**src/rtl/sstv_vis_if.sv**
```systemverilog
// Bundle of the detector's data-path signals: tone estimate and abort input
// towards the detector, calibration/VIS results back to the frame decoder.
interface sstv_vis_if;
    logic        frame_active;
    logic [11:0] freq;
    logic        cal_active;
    logic        cal_ok;
    logic        vis_valid;
    logic [6:0]  vis_code;
    logic        vis_err;

    modport master (
        output frame_active, freq,
        input  cal_active, cal_ok, vis_valid, vis_code, vis_err
    );

    modport slave (
        input  frame_active, freq,
        output cal_active, cal_ok, vis_valid, vis_code, vis_err
    );
endinterface

```
**src/rtl/sstv_vis_detect.sv**
```systemverilog
// SSTV header detector: leader/break/leader calibration with tolerance windows,
// followed by an 8-bit (7 data + even parity) VIS code decode sampled mid-bit.
module sstv_vis_detect #(
    parameter int TICKS_PER_MS  = 100_000,
    parameter int FREQ_TOL      = 25,
    parameter int LEADER_MIN_MS = 250,
    parameter int BREAK_MIN_MS  = 5,
    parameter int BREAK_MAX_MS  = 20,
    parameter int BIT_MS        = 30,
    parameter int VIS_EN        = 1
) (
    input  logic      clk,
    input  logic      reset,
    sstv_vis_if.slave bus
);
    localparam logic [31:0] LT   = 32'(LEADER_MIN_MS * TICKS_PER_MS);
    localparam logic [31:0] BMIN = 32'(BREAK_MIN_MS * TICKS_PER_MS);
    localparam logic [31:0] BMAX = 32'(BREAK_MAX_MS * TICKS_PER_MS);
    localparam logic [31:0] BT   = 32'(BIT_MS * TICKS_PER_MS);
    localparam logic [31:0] HB   = BT / 32'd2;

    localparam logic [2:0] S_IDLE     = 3'd0;
    localparam logic [2:0] S_LEADER_A = 3'd1;
    localparam logic [2:0] S_BREAK    = 3'd2;
    localparam logic [2:0] S_LEADER_B = 3'd3;
    localparam logic [2:0] S_START    = 3'd4;
    localparam logic [2:0] S_DATA     = 3'd5;
    localparam logic [2:0] S_STOP     = 3'd6;

    // Tone centres, index 0..3 = 1900, 1200, 1100 (bit 1), 1300 (bit 0).
    localparam logic [51:0] TONES = {13'd1300, 13'd1100, 13'd1200, 13'd1900};

    logic [12:0] freq_ext;
    logic [3:0]  match;
    logic        m_1900, m_1200, m_1100, m_1300;

    assign freq_ext = {1'b0, bus.freq};

    genvar gi;
    generate
        for (gi = 0; gi < 4; gi++) begin : g_tone
            localparam logic [12:0] CENTER = TONES[gi*13 +: 13];
            assign match[gi] = (freq_ext >= CENTER - 13'(FREQ_TOL)) &&
                               (freq_ext <= CENTER + 13'(FREQ_TOL));
        end
    endgenerate

    assign m_1900 = match[0];
    assign m_1200 = match[1];
    assign m_1100 = match[2];
    assign m_1300 = match[3];

    logic [2:0]  state_reg, state_next;
    logic [31:0] cnt_reg, cnt_next, cnt_inc;
    logic [2:0]  bit_idx_reg, bit_idx_next;
    logic [7:0]  shift_reg, shift_next;
    logic        cal_active_reg;
    logic        cal_ok_reg, cal_ok_next;
    logic [6:0]  code_reg, code_next;
    logic        valid_reg, valid_next;
    logic        err_reg, err_next;

    assign cnt_inc = (&cnt_reg) ? cnt_reg : cnt_reg + 32'd1;

    always_comb begin
        state_next   = state_reg;
        cnt_next     = cnt_reg;
        bit_idx_next = bit_idx_reg;
        shift_next   = shift_reg;
        cal_ok_next  = cal_ok_reg;
        code_next    = code_reg;
        valid_next   = 1'b0;
        err_next     = 1'b0;

        case (state_reg)
            S_IDLE: begin
                if (m_1900 && !bus.frame_active) begin
                    state_next  = S_LEADER_A;
                    cal_ok_next = 1'b0;
                end
            end
            S_LEADER_A: begin
                if (m_1900)                    cnt_next   = cnt_inc;
                else if (m_1200 && cnt_reg >= LT) state_next = S_BREAK;
                else                           state_next = S_IDLE;
            end
            S_BREAK: begin
                if (m_1200) begin
                    cnt_next = cnt_inc;
                    if (cnt_inc >= BMAX) state_next = S_IDLE;
                end else if (m_1900 && cnt_reg >= BMIN) begin
                    state_next = S_LEADER_B;
                end else begin
                    state_next = S_IDLE;
                end
            end
            S_LEADER_B: begin
                if (m_1900) begin
                    cnt_next = cnt_inc;
                end else begin
                    state_next = S_IDLE;
                    if (cnt_reg >= LT) begin
                        if (VIS_EN != 0) begin
                            if (m_1200) begin
                                state_next  = S_START;
                                cal_ok_next = 1'b1;
                            end
                        end else begin
                            cal_ok_next = 1'b1;
                        end
                    end
                end
            end
            S_START: begin
                cnt_next = cnt_inc;
                if (cnt_reg == HB && !m_1200) begin
                    err_next   = 1'b1;
                    state_next = S_IDLE;
                end else if (cnt_reg == BT) begin
                    state_next   = S_DATA;
                    bit_idx_next = 3'd0;
                end
            end
            S_DATA: begin
                cnt_next = cnt_inc;
                if (cnt_reg == HB) begin
                    // LSB arrives first, so shifting in at the top leaves bit 0 at [0].
                    if (m_1100)      shift_next = {1'b1, shift_reg[7:1]};
                    else if (m_1300) shift_next = {1'b0, shift_reg[7:1]};
                    else begin
                        err_next   = 1'b1;
                        state_next = S_IDLE;
                    end
                end else if (cnt_reg == BT) begin
                    if (bit_idx_reg == 3'd7) begin
                        state_next = S_STOP;
                    end else begin
                        bit_idx_next = bit_idx_reg + 3'd1;
                        cnt_next     = 32'd1;
                    end
                end
            end
            S_STOP: begin
                cnt_next = cnt_inc;
                if (cnt_reg == HB) begin
                    state_next = S_IDLE;
                    if (m_1200 && !(^shift_reg)) begin
                        valid_next = 1'b1;
                        code_next  = shift_reg[6:0];
                    end else begin
                        err_next = 1'b1;
                    end
                end
            end
            default: state_next = S_IDLE;
        endcase

        // The frame decoder owning the channel overrides everything silently.
        if (state_reg != S_IDLE && bus.frame_active) begin
            state_next  = S_IDLE;
            valid_next  = 1'b0;
            err_next    = 1'b0;
            cal_ok_next = cal_ok_reg;
            code_next   = code_reg;
        end

        if (state_next != state_reg) cnt_next = 32'd1;
    end

    always_ff @(posedge clk) begin
        if (reset) begin
            state_reg      <= S_IDLE;
            cnt_reg        <= 32'd1;
            bit_idx_reg    <= 3'd0;
            shift_reg      <= 8'd0;
            cal_active_reg <= 1'b0;
            cal_ok_reg     <= 1'b0;
            code_reg       <= 7'd0;
            valid_reg      <= 1'b0;
            err_reg        <= 1'b0;
        end else begin
            state_reg      <= state_next;
            cnt_reg        <= cnt_next;
            bit_idx_reg    <= bit_idx_next;
            shift_reg      <= shift_next;
            cal_active_reg <= (state_next != S_IDLE);
            cal_ok_reg     <= cal_ok_next;
            code_reg       <= code_next;
            valid_reg      <= valid_next;
            err_reg        <= err_next;
        end
    end

    assign bus.cal_active = cal_active_reg;
    assign bus.cal_ok     = cal_ok_reg;
    assign bus.vis_valid  = valid_reg;
    assign bus.vis_code   = code_reg;
    assign bus.vis_err    = err_reg;
endmodule

```
**src/flat_wrapper.sv**
```systemverilog
// flat-port wrapper written by rule: the top's interface ports become plain ports
module sstv_vis_detect_flat 
#(
    parameter int TICKS_PER_MS  = 100_000,
    parameter int FREQ_TOL      = 25,
    parameter int LEADER_MIN_MS = 250,
    parameter int BREAK_MIN_MS  = 5,
    parameter int BREAK_MAX_MS  = 20,
    parameter int BIT_MS        = 30,
    parameter int VIS_EN        = 1
)
  (clk, reset, bus_frame_active, bus_freq, bus_cal_active, bus_cal_ok, bus_vis_valid, bus_vis_code, bus_vis_err);
  sstv_vis_if bus_i ();
  input  logic clk;
  input  logic reset;
  input wire logic [$bits(bus_i.frame_active)-1:0] bus_frame_active;
  input wire logic [$bits(bus_i.freq)-1:0] bus_freq;
  output wire logic [$bits(bus_i.cal_active)-1:0] bus_cal_active;
  output wire logic [$bits(bus_i.cal_ok)-1:0] bus_cal_ok;
  output wire logic [$bits(bus_i.vis_valid)-1:0] bus_vis_valid;
  output wire logic [$bits(bus_i.vis_code)-1:0] bus_vis_code;
  output wire logic [$bits(bus_i.vis_err)-1:0] bus_vis_err;
  assign bus_i.frame_active = bus_frame_active;
  assign bus_i.freq = bus_freq;
  assign bus_cal_active = bus_i.cal_active;
  assign bus_cal_ok = bus_i.cal_ok;
  assign bus_vis_valid = bus_i.vis_valid;
  assign bus_vis_code = bus_i.vis_code;
  assign bus_vis_err = bus_i.vis_err;
  sstv_vis_detect #(.TICKS_PER_MS(TICKS_PER_MS), .FREQ_TOL(FREQ_TOL), .LEADER_MIN_MS(LEADER_MIN_MS), .BREAK_MIN_MS(BREAK_MIN_MS), .BREAK_MAX_MS(BREAK_MAX_MS), .BIT_MS(BIT_MS), .VIS_EN(VIS_EN)) u_core (.clk(clk), .reset(reset), .bus(bus_i));
endmodule
```
**config.mk**
```make
export PLATFORM = asap7
export DESIGN_NAME = sstv_vis_detect_flat
export DESIGN_NICKNAME = d
export VERILOG_FILES = /design/src/rtl/sstv_vis_if.sv /design/src/rtl/sstv_vis_detect.sv /design/src/flat_wrapper.sv
export SDC_FILE = /design/constraint.sdc
export NUM_CORES = 1
export LEC_CHECK = 0
export BUFFER_PORTS_ARGS = -buffer_cell BUFx2_ASAP7_75t_R
export CORE_MARGIN = 3
export CORE_UTILIZATION = 55
export CORNER = BC
export CTS_BUF_LIST = BUFx8_ASAP7_75t_R
export DETAILED_ROUTE_END_ITERATION = 12
export PLACE_DENSITY = 0.72
export SLEW_MARGIN = 10
export SYNTH_ARGS = -nofsm -noshare
export SYNTH_HDL_FRONTEND = slang
export SYNTH_SLANG_ARGS = --single-unit
```
**constraint.sdc**
```tcl
# times in ps, capacitances in fF
create_clock -name clk -period 400 [get_ports clk]
set_input_delay 0 -clock clk [delete_from_list [all_inputs] [get_ports clk]]
set_output_delay 0 -clock clk [all_outputs]
set_load 10 [all_outputs]
```
* Yosys cells after proc, flatten, opt, wreduce, memory -nomap -nowiden
Cells that the tools add are included.
** Word-level totals
- Register bits :: 57
- Input bits :: 15
** Cells by class
- $add $sub $neg :: 2
- Order comparisons :: 11
- Eq/ne operators :: 21
- Muxes and demuxes :: 47
- Bitwise logic cells :: 3
- Reductions and logical operators :: 32
** Operator list (count)
- 32-bit two-way mux :: 6
- 32-bit one-hot mux with 4 select lines :: 1
- 3-bit two-way mux :: 21
- 12-bit by 11-bit greater-or-equal comparator with 1-bit output (second input constant) :: 4
- 12-bit by 11-bit <= comparator with 1-bit output (second input constant) :: 4
- 32-bit by 1-bit adder with 32-bit output (second input constant) :: 1
- 32-bit by 21-bit == test with 1-bit output (second input constant) :: 1
- 32-bit by 22-bit == test with 1-bit output (second input constant) :: 1
- 32-bit by 19-bit greater-or-equal comparator with 1-bit output (second input constant) :: 1
- 32-bit by 21-bit greater-or-equal comparator with 1-bit output (second input constant) :: 1
- 32-bit by 25-bit greater-or-equal comparator with 1-bit output (second input constant) :: 1
- 32-bit AND reduction :: 1
- 3-bit one-hot mux with 7 select lines :: 1
- 8-bit two-way mux :: 2
- 2-bit by 1-bit != test with 1-bit output (second input constant) :: 7
- 3-bit == test (second input constant) :: 4
- 6-bit AND reduction :: 2
- 1-bit two-way mux :: 11
- 1-bit logical AND :: 10
- 2-bit != test (second input constant) :: 4
- 2-bit OR reduction :: 4
- 8-bit XOR reduction :: 1
- 3-bit by 2-bit == test with 1-bit output (second input constant) :: 2
- 3-bit one-hot mux with 2 select lines :: 1
- 15 further kinds :: 24

* Logic depth before layout (Yosys ltp)
Gate-level depths: netlist (run 1).
- Word-level depth :: 9
- Mapped depth :: 12
- Gate-level depth less buffers :: 9

* Worst setup path after synthesis (run 1)
No wires, ideal clock.
- Path kind :: register to register
- From :: reg u_core.cnt_reg[3]
- To :: reg u_core.cnt_reg[15]
- Setup time :: 15.4 ps
- Arrival :: 309.1 ps
- Slack :: 75.5 ps
- Stages on the path, launching flop included :: 12
- Period minus slack after synthesis :: 324.5 ps
- Cells stage by stage :: DFFHQNx1 OR5x1 BUFx6f OR4x2 OR5x1 NOR3x1 OA221x2 AND5x1 AO21x2 OR2x6 BUFx12f AND4x2
** On the way
- Cells in the longest elaborated chain, start to end :: 9
- Elaborated cells between the ends (all ways) :: 33
- Classes of those cells :: add/sub (1); order compare (3); eq/ne (3); mux (21); reduce/logical (5)
** Ends and longest elaborated chain
- from (decl) :: line sstv_vis_detect.sv:54 : logic [31:0] cnt_reg, cnt_next, cnt_inc;
- from (signal assigned) :: line sstv_vis_detect.sv:183 : cnt_reg <= cnt_next;
- 32-bit by 1-bit adder with 32-bit output or 32-bit AND reduction (tied branches) :: line sstv_vis_detect.sv:63 : assign cnt_inc = (&cnt_reg) ? cnt_reg : cnt_reg + 32'd1;
- 32-bit two-way mux :: line sstv_vis_detect.sv:63
- 32-bit by 21-bit greater-or-equal comparator with 1-bit output :: line sstv_vis_detect.sv:90 : if (cnt_inc >= BMAX) state_next = S_IDLE;
- 3-bit two-way mux :: line sstv_vis_detect.sv:90
- 3-bit two-way mux :: line sstv_vis_detect.sv:88 : if (m_1200) begin
- 3-bit one-hot mux with 7 select lines :: line sstv_vis_detect.sv:75 : case (state_reg)
- 3-bit two-way mux :: line sstv_vis_detect.sv:159 : if (state_reg != S_IDLE && bus.frame_active) begin
- 3-bit != test :: line sstv_vis_detect.sv:167 : if (state_next != state_reg) cnt_next = 32'd1;
- 2-bit OR reduction (no line)
Several ways; a longest one is shown, not always the timed one. The select of a mux whose other input is x is not followed.
A chain may end at the register's enable or synchronous reset.

* Worst setup path after layout (run 1)
- From :: reg u_core.cnt_reg[8]
- To :: reg u_core.cnt_reg[0]
The elaborated chain is that of the path after synthesis.

==> impl_metrics.yaml, run 1 <==
status:
  status: "completed"
drt:
  avgViaCountPerCell: 8.05
  vias: 5157
  wl_per_cell_um: 2.18
  routed_wl_um: 1400
  drt-pass1-iter-count: 4
  drcViolationCount: 0
  drt_iter0_markers: 129
  ant_nets: 0
  m3_wirelength_um: 649
  m2_length_um: 540
  m4_length_um: 179
final_layout:
  fin_nets: 573
  largest_reg_flops: 32
  diodes: 0
  fin_util_pct: 60.6
  drive_above_1_share_pct: 34.5
  synthToLayoutAreaGrowth_pct: 6.13
  fin_cells: 641
sta:
  fin_crit_sh_pct: 89.2
  max_slew.worst_pin.slew_ps: 85.7
  finalSetupViolCount: 0
  drv_slew: 0
  fin_skew_ps: 2.71
  fmax_mhz: 2800
  hold_ws_ps: 0.942
  finalSetupTns_ps: 0
  max_slew_margin_pct: 73.2
  rsz0062_at_grt: "false"
  hold_viol: 0
  post-route-min-period_ps: 357
critical_path:
  required_ps: 428
  endpoint_kind: "flop"
  path_cells: "OR4x1 -> OR4x1 -> OR4x1 -> AO32x1 -> OR2x2 -> OR3x1 -> OA211x2 -> OA211x2 -> BUFx3 -> NAND3x1"
  critPathKind: "flop to flop"
  cp_max_fo: 20
  cp_slowest_stage_delay_ps: 58
  worstSetupStartpointType: "flop"
  crit_arrival_ps: 385
  cpMaxStageDelayCell: "DFFHQNx1"
  crit_top_cell: "OR4x1"
grt:
  grt_max_degree: 33
  first_global_vias: 4580
  grt_usage_pct: 5.80
  grt_pass1_wl_um: 2210
  grt.overflow.total: 0
synth:
  synth_ff_type: "DFFHQNx1"
  netlist_area_um2: 65.0
  yosys-top-cells-area: "DFFHQNx1 26%, AND3x1 6.2%, OA21x2 5.3%"
  synth_compound_area_share_pct: 23.6
  synth_area_per_cell_um2: 0.118
  yosysUniqueCellTypes: 38
  yosys.area.top_type_share_pct: 25.6
  ys.warnings.count: 1
  yosys.area_share.adder_pct: 0
  synth-seq-area-share_pct: 25.6
  postSynth.asyncResetShare_pct: 0
  synth_comb_area_leader: "simple AND/OR/NAND/NOR gates"
  synth-simple-area-share_pct: 37.4
  syn-instance-count: 550
  synthXorXnorAreaFrac_pct: 4.20
  yosys.area.top_type: "DFFHQNx1"
  ys_ff_latch: 57
  synth_fp_nets: 565
placement:
  numPortBuffers: 25
  place_inst: 622
  gp_congestion: 0.586
  dpl.hpwl_um: 1050
power:
  power_density_mw_per_mm2: 6610
  seqPwrFrac_pct: 47.3
  power_frac_comb_pct: 4.7
  p_clk_share_pct: 48.0
  sw_frac_of_total_pct: 22.6
  power.switching_w: 0.000103
  internal_power_w: 0.000352
  peakVddDrop_v: 0.00802
  leakagePower_nw: 47.2
cts:
  cts_setup_buffers: 0
  path_clk_slew_ps: 11
  clk_path_buf_depth: 2
  clk_latency_ps: 41
  cts-buffers-inserted: 9
  cts_tree: "built"
  cts_hold_buf: 3
  cts_resized: 0
  cts_sinks: 57
  htreeDepth: 3
  cts_root_buf: "BUFx8"
hold_path:
  hold_class: "primary input to flop"
floorplanning:
  io_pins: 26
  fp-row-count: 39
  fp.dieH_um: 16.9
  initial_core_util_pct: 57.1
  die_area_um2: 284
  coreArea_um2: 114
  die_w_um: 16.9
job:
  cap_violations: 0
==> worst max-delay path: cells and delay by family, from the launching register on <==
family,cells,cell delay (ps)
buffers and inverters,1,32
AOI/OAI and AO/OA,3,94
and+or+nand+nor,6,151
DFF,1,58
==> synthesized netlist by cell type, types with 5 or more instances <==
cell      number
XNOR2x2       13
AND4x1        23
OA21x2        34
AND4x2         7
NOR3x1         8
OR3x1         31
AND3x1        46
NOR2x1        18
OA211x2       28
AND5x1         6
AND2x2        19
AO21x1        18
OAI21x1       13
NAND2x1       28
DFFHQNx1      57
AO31x2         5
OR4x1         25
AOI21x1       14
INVx1         55
OR5x1         10
NAND3x1        5
BUFx2         33
OR2x2         22
==> cell families after synthesis <==
kind of cell	Yosys count
and+or+nand+nor	250
DFF	57
xor gates and xnor gates	17
buffers and inverters	97
AOI/OAI and AO/OA	129
==> power groups by stage <==
stage               clock network (W)  registers (W)  logic (W)
floorplan                           0       0.000222  0.0000139
global placement                    0       0.000222  0.0000201
detailed placement                  0       0.000222  0.0000204
CTS                          0.000221       0.000216  0.0000211
global route                 0.000228       0.000215  0.0000221
finish                       0.000219       0.000215  0.0000212
==> cell usage in the layout, fill, tap and decap left out, types with 13 or more instances in the layout <==
cell,n
NOR2x1,18
AND2x2,19
OR2x2,22
BUFx2,28
AOI21x1,14
AND4x1,23
OR3x1,31
OAI21x1,13
OA211x2,28
NAND2x1,28
OR4x1,25
AND3x1,46
OA21x2,34
XNOR2x2,13
INVx1,55
AO21x1,18
DFFHQNx1,57
==> layer usage <==
| layer | up-vias | global-route usage, % | part of all wire, % |
|---|---|---|---|
| M7 | - | 0 | 0 |
| M6 | 0 | 0 | 0 |
| M5 | 0 | 1.28 | 2.1 |
| M4 | 38 | 2.31 | 13 |
| M3 | 334 | 10.9 | 46 |
| M2 | 2775 | 13.7 | 39 |
| M1 | 2010 | - | - |
==> worst paths after layout <==
check | from | to | slack, ps | depth (start not counted)
worst max-delay path | u_core.cnt_reg[8] | u_core.cnt_reg[0] | 43 | 10
worst min-delay path | reset | u_core.bit_idx_reg[0] | 0.9 | 4
worst max register to register | u_core.cnt_reg[8] | u_core.cnt_reg[0] | 43 | 10
worst min register to register | u_core.bit_idx_reg[2] | u_core.bit_idx_reg[2] | 41 | 1
==> cell type report <==
type	count	area (µm²)
Clock buffer	11	1.92
Clock inverter	5	0.350
Fill cell	631	44.8
Inverter	55	2.41
Multi-Input combinational cell	396	42.4
Sequential cell	57	16.6
Tap cell	78	2.27
Timing Repair Buffer	39	3.00
==> stage by stage <==
step | worst slack (ps) | total power [W] | area (µm²)
4_1_cts | 49.0 | 0.000458 | 68.9
3_5_place_dp | 50.1 | 0.000242 | 66.4
6_report | 43.1 | 0.000455 | 68.9
2_1_floorplan | 75.5 | 0.000236 | 65.0
5_1_grt | 35.3 | 0.000465 | 68.9
3_3_place_gp | 49.5 | 0.000242 | 66.4
Note: power is estimated with default switching activity, not from simulation.
==> run 2: changes to the inputs <==
--- a/config.mk
+++ b/config.mk
@@ -11,7 +11,7 @@
 export CORNER = BC
 export CTS_BUF_LIST = BUFx8_ASAP7_75t_R
 export DETAILED_ROUTE_END_ITERATION = 12
-export PLACE_DENSITY = 0.72
+export PLACE_DENSITY = 0.8
 export SLEW_MARGIN = 10
 export SYNTH_ARGS = -nofsm -noshare
 export SYNTH_HDL_FRONTEND = slang
==> run 2 against run 1 <==
Maximum frequency down 1.2%. Global-route usage about the same. Sequential power about the same. Clock power down 5%. Final cell count up 0.62%. First-iteration DRC count up 35%. Via count up 2.2%. Combinational power about the same. Core utilization up 0.24 points. Largest cell class unchanged.
==> impl_metrics.yaml, run 2 (synthesis gave the netlist of run 1 again) <==
cts:
  cts_resized: 0
  cts_tree: "built"
  cts_root_buf: "BUFx8"
  htreeDepth: 3
  clk_path_buf_depth: 2
  cts_sinks: 57
  cts_setup_buffers: 0
  path_clk_slew_ps: 11
  cts-buffers-inserted: 9
  clk_latency_ps: 41
drt:
  drt-pass1-iter-count: 4
  m2_length_um: 496
  m3_wirelength_um: 667
  avgViaCountPerCell: 8.17
  vias: 5272
  drcViolationCount: 0
  m4_length_um: 158
  ant_nets: 0
  wl_per_cell_um: 2.14
  routed_wl_um: 1380
  drt_iter0_markers: 174
floorplanning:
  coreArea_um2: 114
  die_w_um: 16.9
  io_pins: 26
  initial_core_util_pct: 57.1
  fp-row-count: 39
  die_area_um2: 284
  fp.dieH_um: 16.9
power:
  peakVddDrop_v: 0.00409
  power_density_mw_per_mm2: 6440
  leakagePower_nw: 47.7
final_layout:
  fin_nets: 577
  fillCellCount: 594
  seqCellArea_um2: 16.6
  diodes: 0
  largest_reg_flops: 32
  synthToLayoutAreaGrowth_pct: 6.55
  multiInputGateArea_um2: 42.4
  drive_above_1_share_pct: 34.7
  layout_common_cells: "57 x DFFHQNx1, 56 x INVx1, 46 x AND3x1"
  final_common_cell: "DFFHQNx1"
  design_area_um2: 69.2
sta:
  max_slew.worst_pin.slew_ps: 100
  drv_slew: 0
  max_slew_margin_pct: 68.7
  finalSetupTns_ps: 0
  fin_skew_ps: 2.73
  fmax_mhz: 2770
  fin_crit_sh_pct: 90.3
  hold_viol: 0
  finalSetupViolCount: 0
  rsz0062_at_grt: "false"
  post-route-min-period_ps: 361
grt:
  first_global_vias: 4610
  grt_pass1_wl_um: 2220
  grt_usage_pct: 5.79
  grt_max_degree: 33
  grt.overflow.total: 0
critical_path:
  r2r_end: "u_core.cnt_reg[21]"
  required_ps: 437
  worstRegToRegCells: 10
  critPathKind: "flop to flop"
  endpoint_kind: "flop"
  cpMaxStageDelayCell: "DFFHQNx1"
  path_buf_inv: 1
  worstReg2RegStart: "u_core.cnt_reg[0]"
  reg2reg_slack_ps: 39
  worstSetupStartpointType: "flop"
  crit_top_cell: "OR5x1"
  crit_arrival_ps: 398
  cp_max_fo: 32
  path_cells: "OR5x1 -> BUFx3 -> OR4x2 -> OR5x1 -> OA21x2 -> OA221x2 -> AND5x1 -> AO21x2 -> OR2x6 -> OA211x2"
  cp_slowest_stage_delay_ps: 51
  crit_family: "simple AND/OR/NAND/NOR gates"
hold_path:
  min-delay-start: "reset"
  min_to: "u_core.bit_idx_reg[2]"
  hold_class: "primary input to flop"
  min_path_cells: 4
job:
  cap_violations: 0
placement:
  numPortBuffers: 25
  gp_congestion: 0.620
  dpl.hpwl_um: 1050
  dpl_cell_area_um2: 66.8
status:
  status: "completed"
run 2: what timing repair did:
action                                  CTS  global route
endpoints found under the setup margin    0             0
hold buffers                              4             0
endpoints found under the hold margin     7             0
run 2: worst max path at each step:
stage,from,endpoint,slack (ps),cells after the start
after floorplan,u_core.cnt_reg[3],u_core.cnt_reg[15],75,11
after detailed placement,u_core.cnt_reg[0],u_core.cnt_reg[21],48,10
after global routing,u_core.cnt_reg[8],u_core.cnt_reg[21],35,10
after global placement,u_core.cnt_reg[0],u_core.cnt_reg[21],49,10
after CTS,u_core.cnt_reg[0],u_core.cnt_reg[21],52,10
final,u_core.cnt_reg[0],u_core.cnt_reg[21],39,10
run 2: layout make-up:
cell class                      instances  area share (%)
Sequential cell                        57            24.0
Timing Repair Buffer                   43            4.91
Clock inverter                          6           0.590
Multi-Input combinational cell        396            61.2
Clock buffer                           10            2.53
Tap cell                               78            3.29
Inverter                               55            3.48
run 2: stage by stage:
step / std cells / power, W / util, % / worst slack [ps] / hold slack, ps
6_report: 645 / 0.000446 / 60.9 / 38.8 / 2.13
5_1_grt: 645 / 0.000456 / 60.9 / 34.5 / 2.55
4_1_cts: 645 / 0.000447 / 60.9 / 52.0 / 0.157
3_5_place_dp: 625 / 0.000243 / 58.7 / 47.5 / 18.8
3_3_place_gp: 625 / 0.000242 / 58.7 / 48.6 / 19.0
2_1_floorplan: 550 / 0.000236 / - / 75.5 / 14.2
run 2: worst reg2reg max path, delay by kind of cell, from the launching register on:
kind	cells	stage delay [ps]
AND/OR/NAND/NOR	5	171
flip-flops	1	51
buffers and inverters	1	22
AO/OA/AOI/OAI	4	114
run 2: where the power goes:
group | internal [W] | switching, W | leakage (nW)
clock network | 0.000119 | 0.0000899 | 1.78
registers | 0.000215 | 0.0000000395 | 9.37
logic | 0.00000839 | 0.0000130 | 36.6
total | 0.000343 | 0.000103 | 47.7
run 2: metal layers:
| metal | track usage (%) | vias up | share of wire [%] |
|---|---|---|---|
| M7 | 0 | - | 0 |
| M6 | 0 | 0 | 0 |
| M4 | 1.76 | 58 | 11 |
| M5 | 2.15 | 2 | 4.1 |
| M1 | - | 2018 | - |
| M3 | 11.3 | 407 | 48 |
| M2 | 12.9 | 2787 | 36 |
==> run 3: changes to the inputs <==
--- a/config.mk
+++ b/config.mk
@@ -5,13 +5,14 @@
 export SDC_FILE = /design/constraint.sdc
 export NUM_CORES = 1
 export LEC_CHECK = 0
+export ABC_AREA = 1
 export BUFFER_PORTS_ARGS = -buffer_cell BUFx2_ASAP7_75t_R
 export CORE_MARGIN = 3
 export CORE_UTILIZATION = 55
 export CORNER = BC
 export CTS_BUF_LIST = BUFx8_ASAP7_75t_R
 export DETAILED_ROUTE_END_ITERATION = 12
-export PLACE_DENSITY = 0.8
+export PLACE_DENSITY = 0.79
 export SLEW_MARGIN = 10
 export SYNTH_ARGS = -nofsm -noshare
 export SYNTH_HDL_FRONTEND = slang
==> run 3 against run 2 <==
Clock skew up 0.42 ps. Critical endpoint is now u_core.cnt_reg[23]. Global-route usage up 0.36 points. Final cell count up 31%. Core utilization down 0.12 points. Die area up 20%. Clock-buffer cell count down 1. Total power up 4.7%. First-iteration DRC count down 5.7%. Largest cell class unchanged.
==> impl_metrics.yaml, run 3 <==
cts:
  clk_path_buf_depth: 2
  cts_resized: 0
  path_clk_slew_ps: 14
  cts-buffers-inserted: 9
  htreeDepth: 3
  cts_root_buf: "BUFx8"
  cts_sinks: 57
  clk_latency_ps: 42
  cts_tree: "built"
critical_path:
  crit_start: "u_core.cnt_reg[20]"
  cp_max_fo: 11
  cpMaxStageDelayCell: "DFFHQNx1"
  critPathKind: "flop to flop"
  cp_slowest_stage_delay_ps: 57
  crit_family: "simple AND/OR/NAND/NOR gates"
  path_cells: "NOR2x2 -> NAND2x1 -> NOR2x2 -> NAND2x2 -> INVx1 -> NAND2x2 -> NAND2x2 -> NAND2x2 -> OAI21x1 -> NOR2x2 -> NAND2x2 -> NOR2x2 -> NOR2x2 -> AOI21x1 -> OAI21x1 -> NAND3x1 -> NAND2x2 -> BUFx6f -> NOR3x2"
  crit_arrival_ps: 412
  path_buf_inv: 2
  required_ps: 431
  worstReg2RegStart: "u_core.cnt_reg[20]"
  endpoint_kind: "flop"
  crit_top_cell: "NAND2x2"
  worstSetupStartpointType: "flop"
synth:
  synth_fp_nets: 728
  yosys-top-cells-area: "DFFHQNx1 19%, NOR3x2 10%, NOR2x1 8.8%"
  synthTopCellsByCount: "108 x INVx1, 86 x NOR2x1, 79 x NAND2x1"
  postSynth.asyncResetShare_pct: 0
  ys.warnings.count: 1
  synth_ff_type: "DFFHQNx1"
  synth-seq-area-share_pct: 19.5
  synth_area_per_cell_um2: 0.120
  syn-instance-count: 713
  netlist_area_um2: 85.4
  yosys.area.top_type: "DFFHQNx1"
  yosysMostFrequentCell: "INVx1"
  ys_ff_latch: 57
  yosys.area.top_type_share_pct: 19.5
  yosysUniqueCellTypes: 37
final_layout:
  fin_nets: 765
  seqCellArea_um2: 16.6
  design_area_um2: 91.6
  fin_util_pct: 60.7
  largest_reg_flops: 32
  drive_above_1_share_pct: 30.9
  synthToLayoutAreaGrowth_pct: 7.32
  layout_common_cells: "108 x INVx1, 86 x NOR2x1, 79 x NAND2x1"
  fillCellCount: 772
  final_common_cell: "INVx1"
  multiInputGateArea_um2: 60.2
  diodes: 0
drt:
  ant_nets: 0
  m2_length_um: 613
  drt_iter0_markers: 164
  wl_per_cell_um: 2.02
  drt-pass1-iter-count: 4
  avgViaCountPerCell: 7.20
  drcViolationCount: 0
  routed_wl_um: 1700
  vias: 6082
  m3_wirelength_um: 868
  m4_length_um: 187
floorplanning:
  coreArea_um2: 151
  die_area_um2: 341
  fp.dieH_um: 18.5
  fp-row-count: 45
  die_w_um: 18.5
  initial_core_util_pct: 56.6
  io_pins: 26
sta:
  post-route-min-period_ps: 381
  finalSetupTns_ps: 0
  fin_skew_ps: 3.15
  hold_viol: 0
  drv_slew: 0
  fin_crit_sh_pct: 95.3
  rsz0062_at_grt: "false"
  worst_slack_ps: 18.7
  finalSetupViolCount: 0
  max_slew_margin_pct: 70.7
  max_slew.worst_pin.slew_ps: 93.9
  fmax_mhz: 2620
placement:
  dpl_worst_slack_ps: 25.9
  dpl.hpwl_um: 1380
  gp_congestion: 0.623
  dpl_cell_area_um2: 89.0
  numPortBuffers: 25
hold_path:
  min-delay-start: "reset"
  hold_class: "primary input to flop"
power:
  power_density_mw_per_mm2: 5090
  power.total_w: 0.000467
  leakagePower_nw: 60.0
  peakVddDrop_v: 0.00203
grt:
  grt.overflow.total: 0
  grt_usage_pct: 6.15
  grt_pass1_wl_um: 2780
  grt_max_degree: 20
  first_global_vias: 5674
job:
  cap_violations: 0
status:
  status: "completed"
[run 3: cell types whose count changed after synthesis, moves of 23 or more]
| cell | before | now |
|---|---|---|
| AO21x1 | 18 | 41 |
| INVx1 | 55 | 108 |
| OR3x1 | 31 | 1 |
| NOR2x1 | 18 | 86 |
| NAND2x1 | 28 | 79 |
| NOR3x2 | 0 | 30 |
[run 3: where the power goes]
group	internal, W	switching [W]
Combinational	0.0000112	0.0000196
Clock	0.000114	0.000107
Sequential	0.000215	0.0000000381
Total	0.000340	0.000126
[run 3: final timing paths]
check	to	slack (ps)	depth (start not counted)
setup / recovery	u_core.cnt_reg[23]	19	19
hold / removal	u_core.state_reg[1]	10	5
setup reg to reg	u_core.cnt_reg[23]	19	19
hold reg to reg	u_core.shift_reg[6]	41	1
[run 3: tightest hold or removal path, stage by stage]
cell	delay, ps
BUFx2	10
BUFx2	11
BUFx2	14
BUFx2	17
NOR2x1	10
[run 3: layout make-up]
class	instances	share of cell area (%)
clock buffers	9	1.72
flip-flops and latches	57	18.1
well taps	90	2.86
multi-input cells	515	65.7
clock inverters	7	0.732
repair buffers	59	5.71
inverters	108	5.15
[run 3: routing by layer]
layer  track usage [%]  up-vias  share of wire (%)
M1                   -     2383                  -
M2                13.0     3291                 36
M3                12.9      357                 51
M4                2.35       43                 11
M5                1.26        4                1.9
M6                   0        4                  0
M7                   0        -              0.059
[run 3: repair_timing]
action | CTS | global route
hold buffers | 6 | 0
setup buffers | 0 | 0
hold endpoints to repair | 8 | 0
[run 3: cells by family (layout without fill, tap and decap cells)]
kind of cell | count (synthesis) | in the layout | share of synthesized area [%]
xor+xnor | 22 | 22 | 4.13
flops | 57 | 57 | 19.5
compound gates | 156 | 156 | 19.8
buf+inv | 141 | 183 | 10.0
simple gates | 337 | 337 | 46.6
[run 3: through the flow]
step           hold WS [ps]  instances
3_3_place_gp           18.1        823
4_1_cts                7.95        845
2_1_floorplan          12.8        713
5_1_grt                9.73        845
3_5_place_dp           18.3        823
6_report               9.74        845
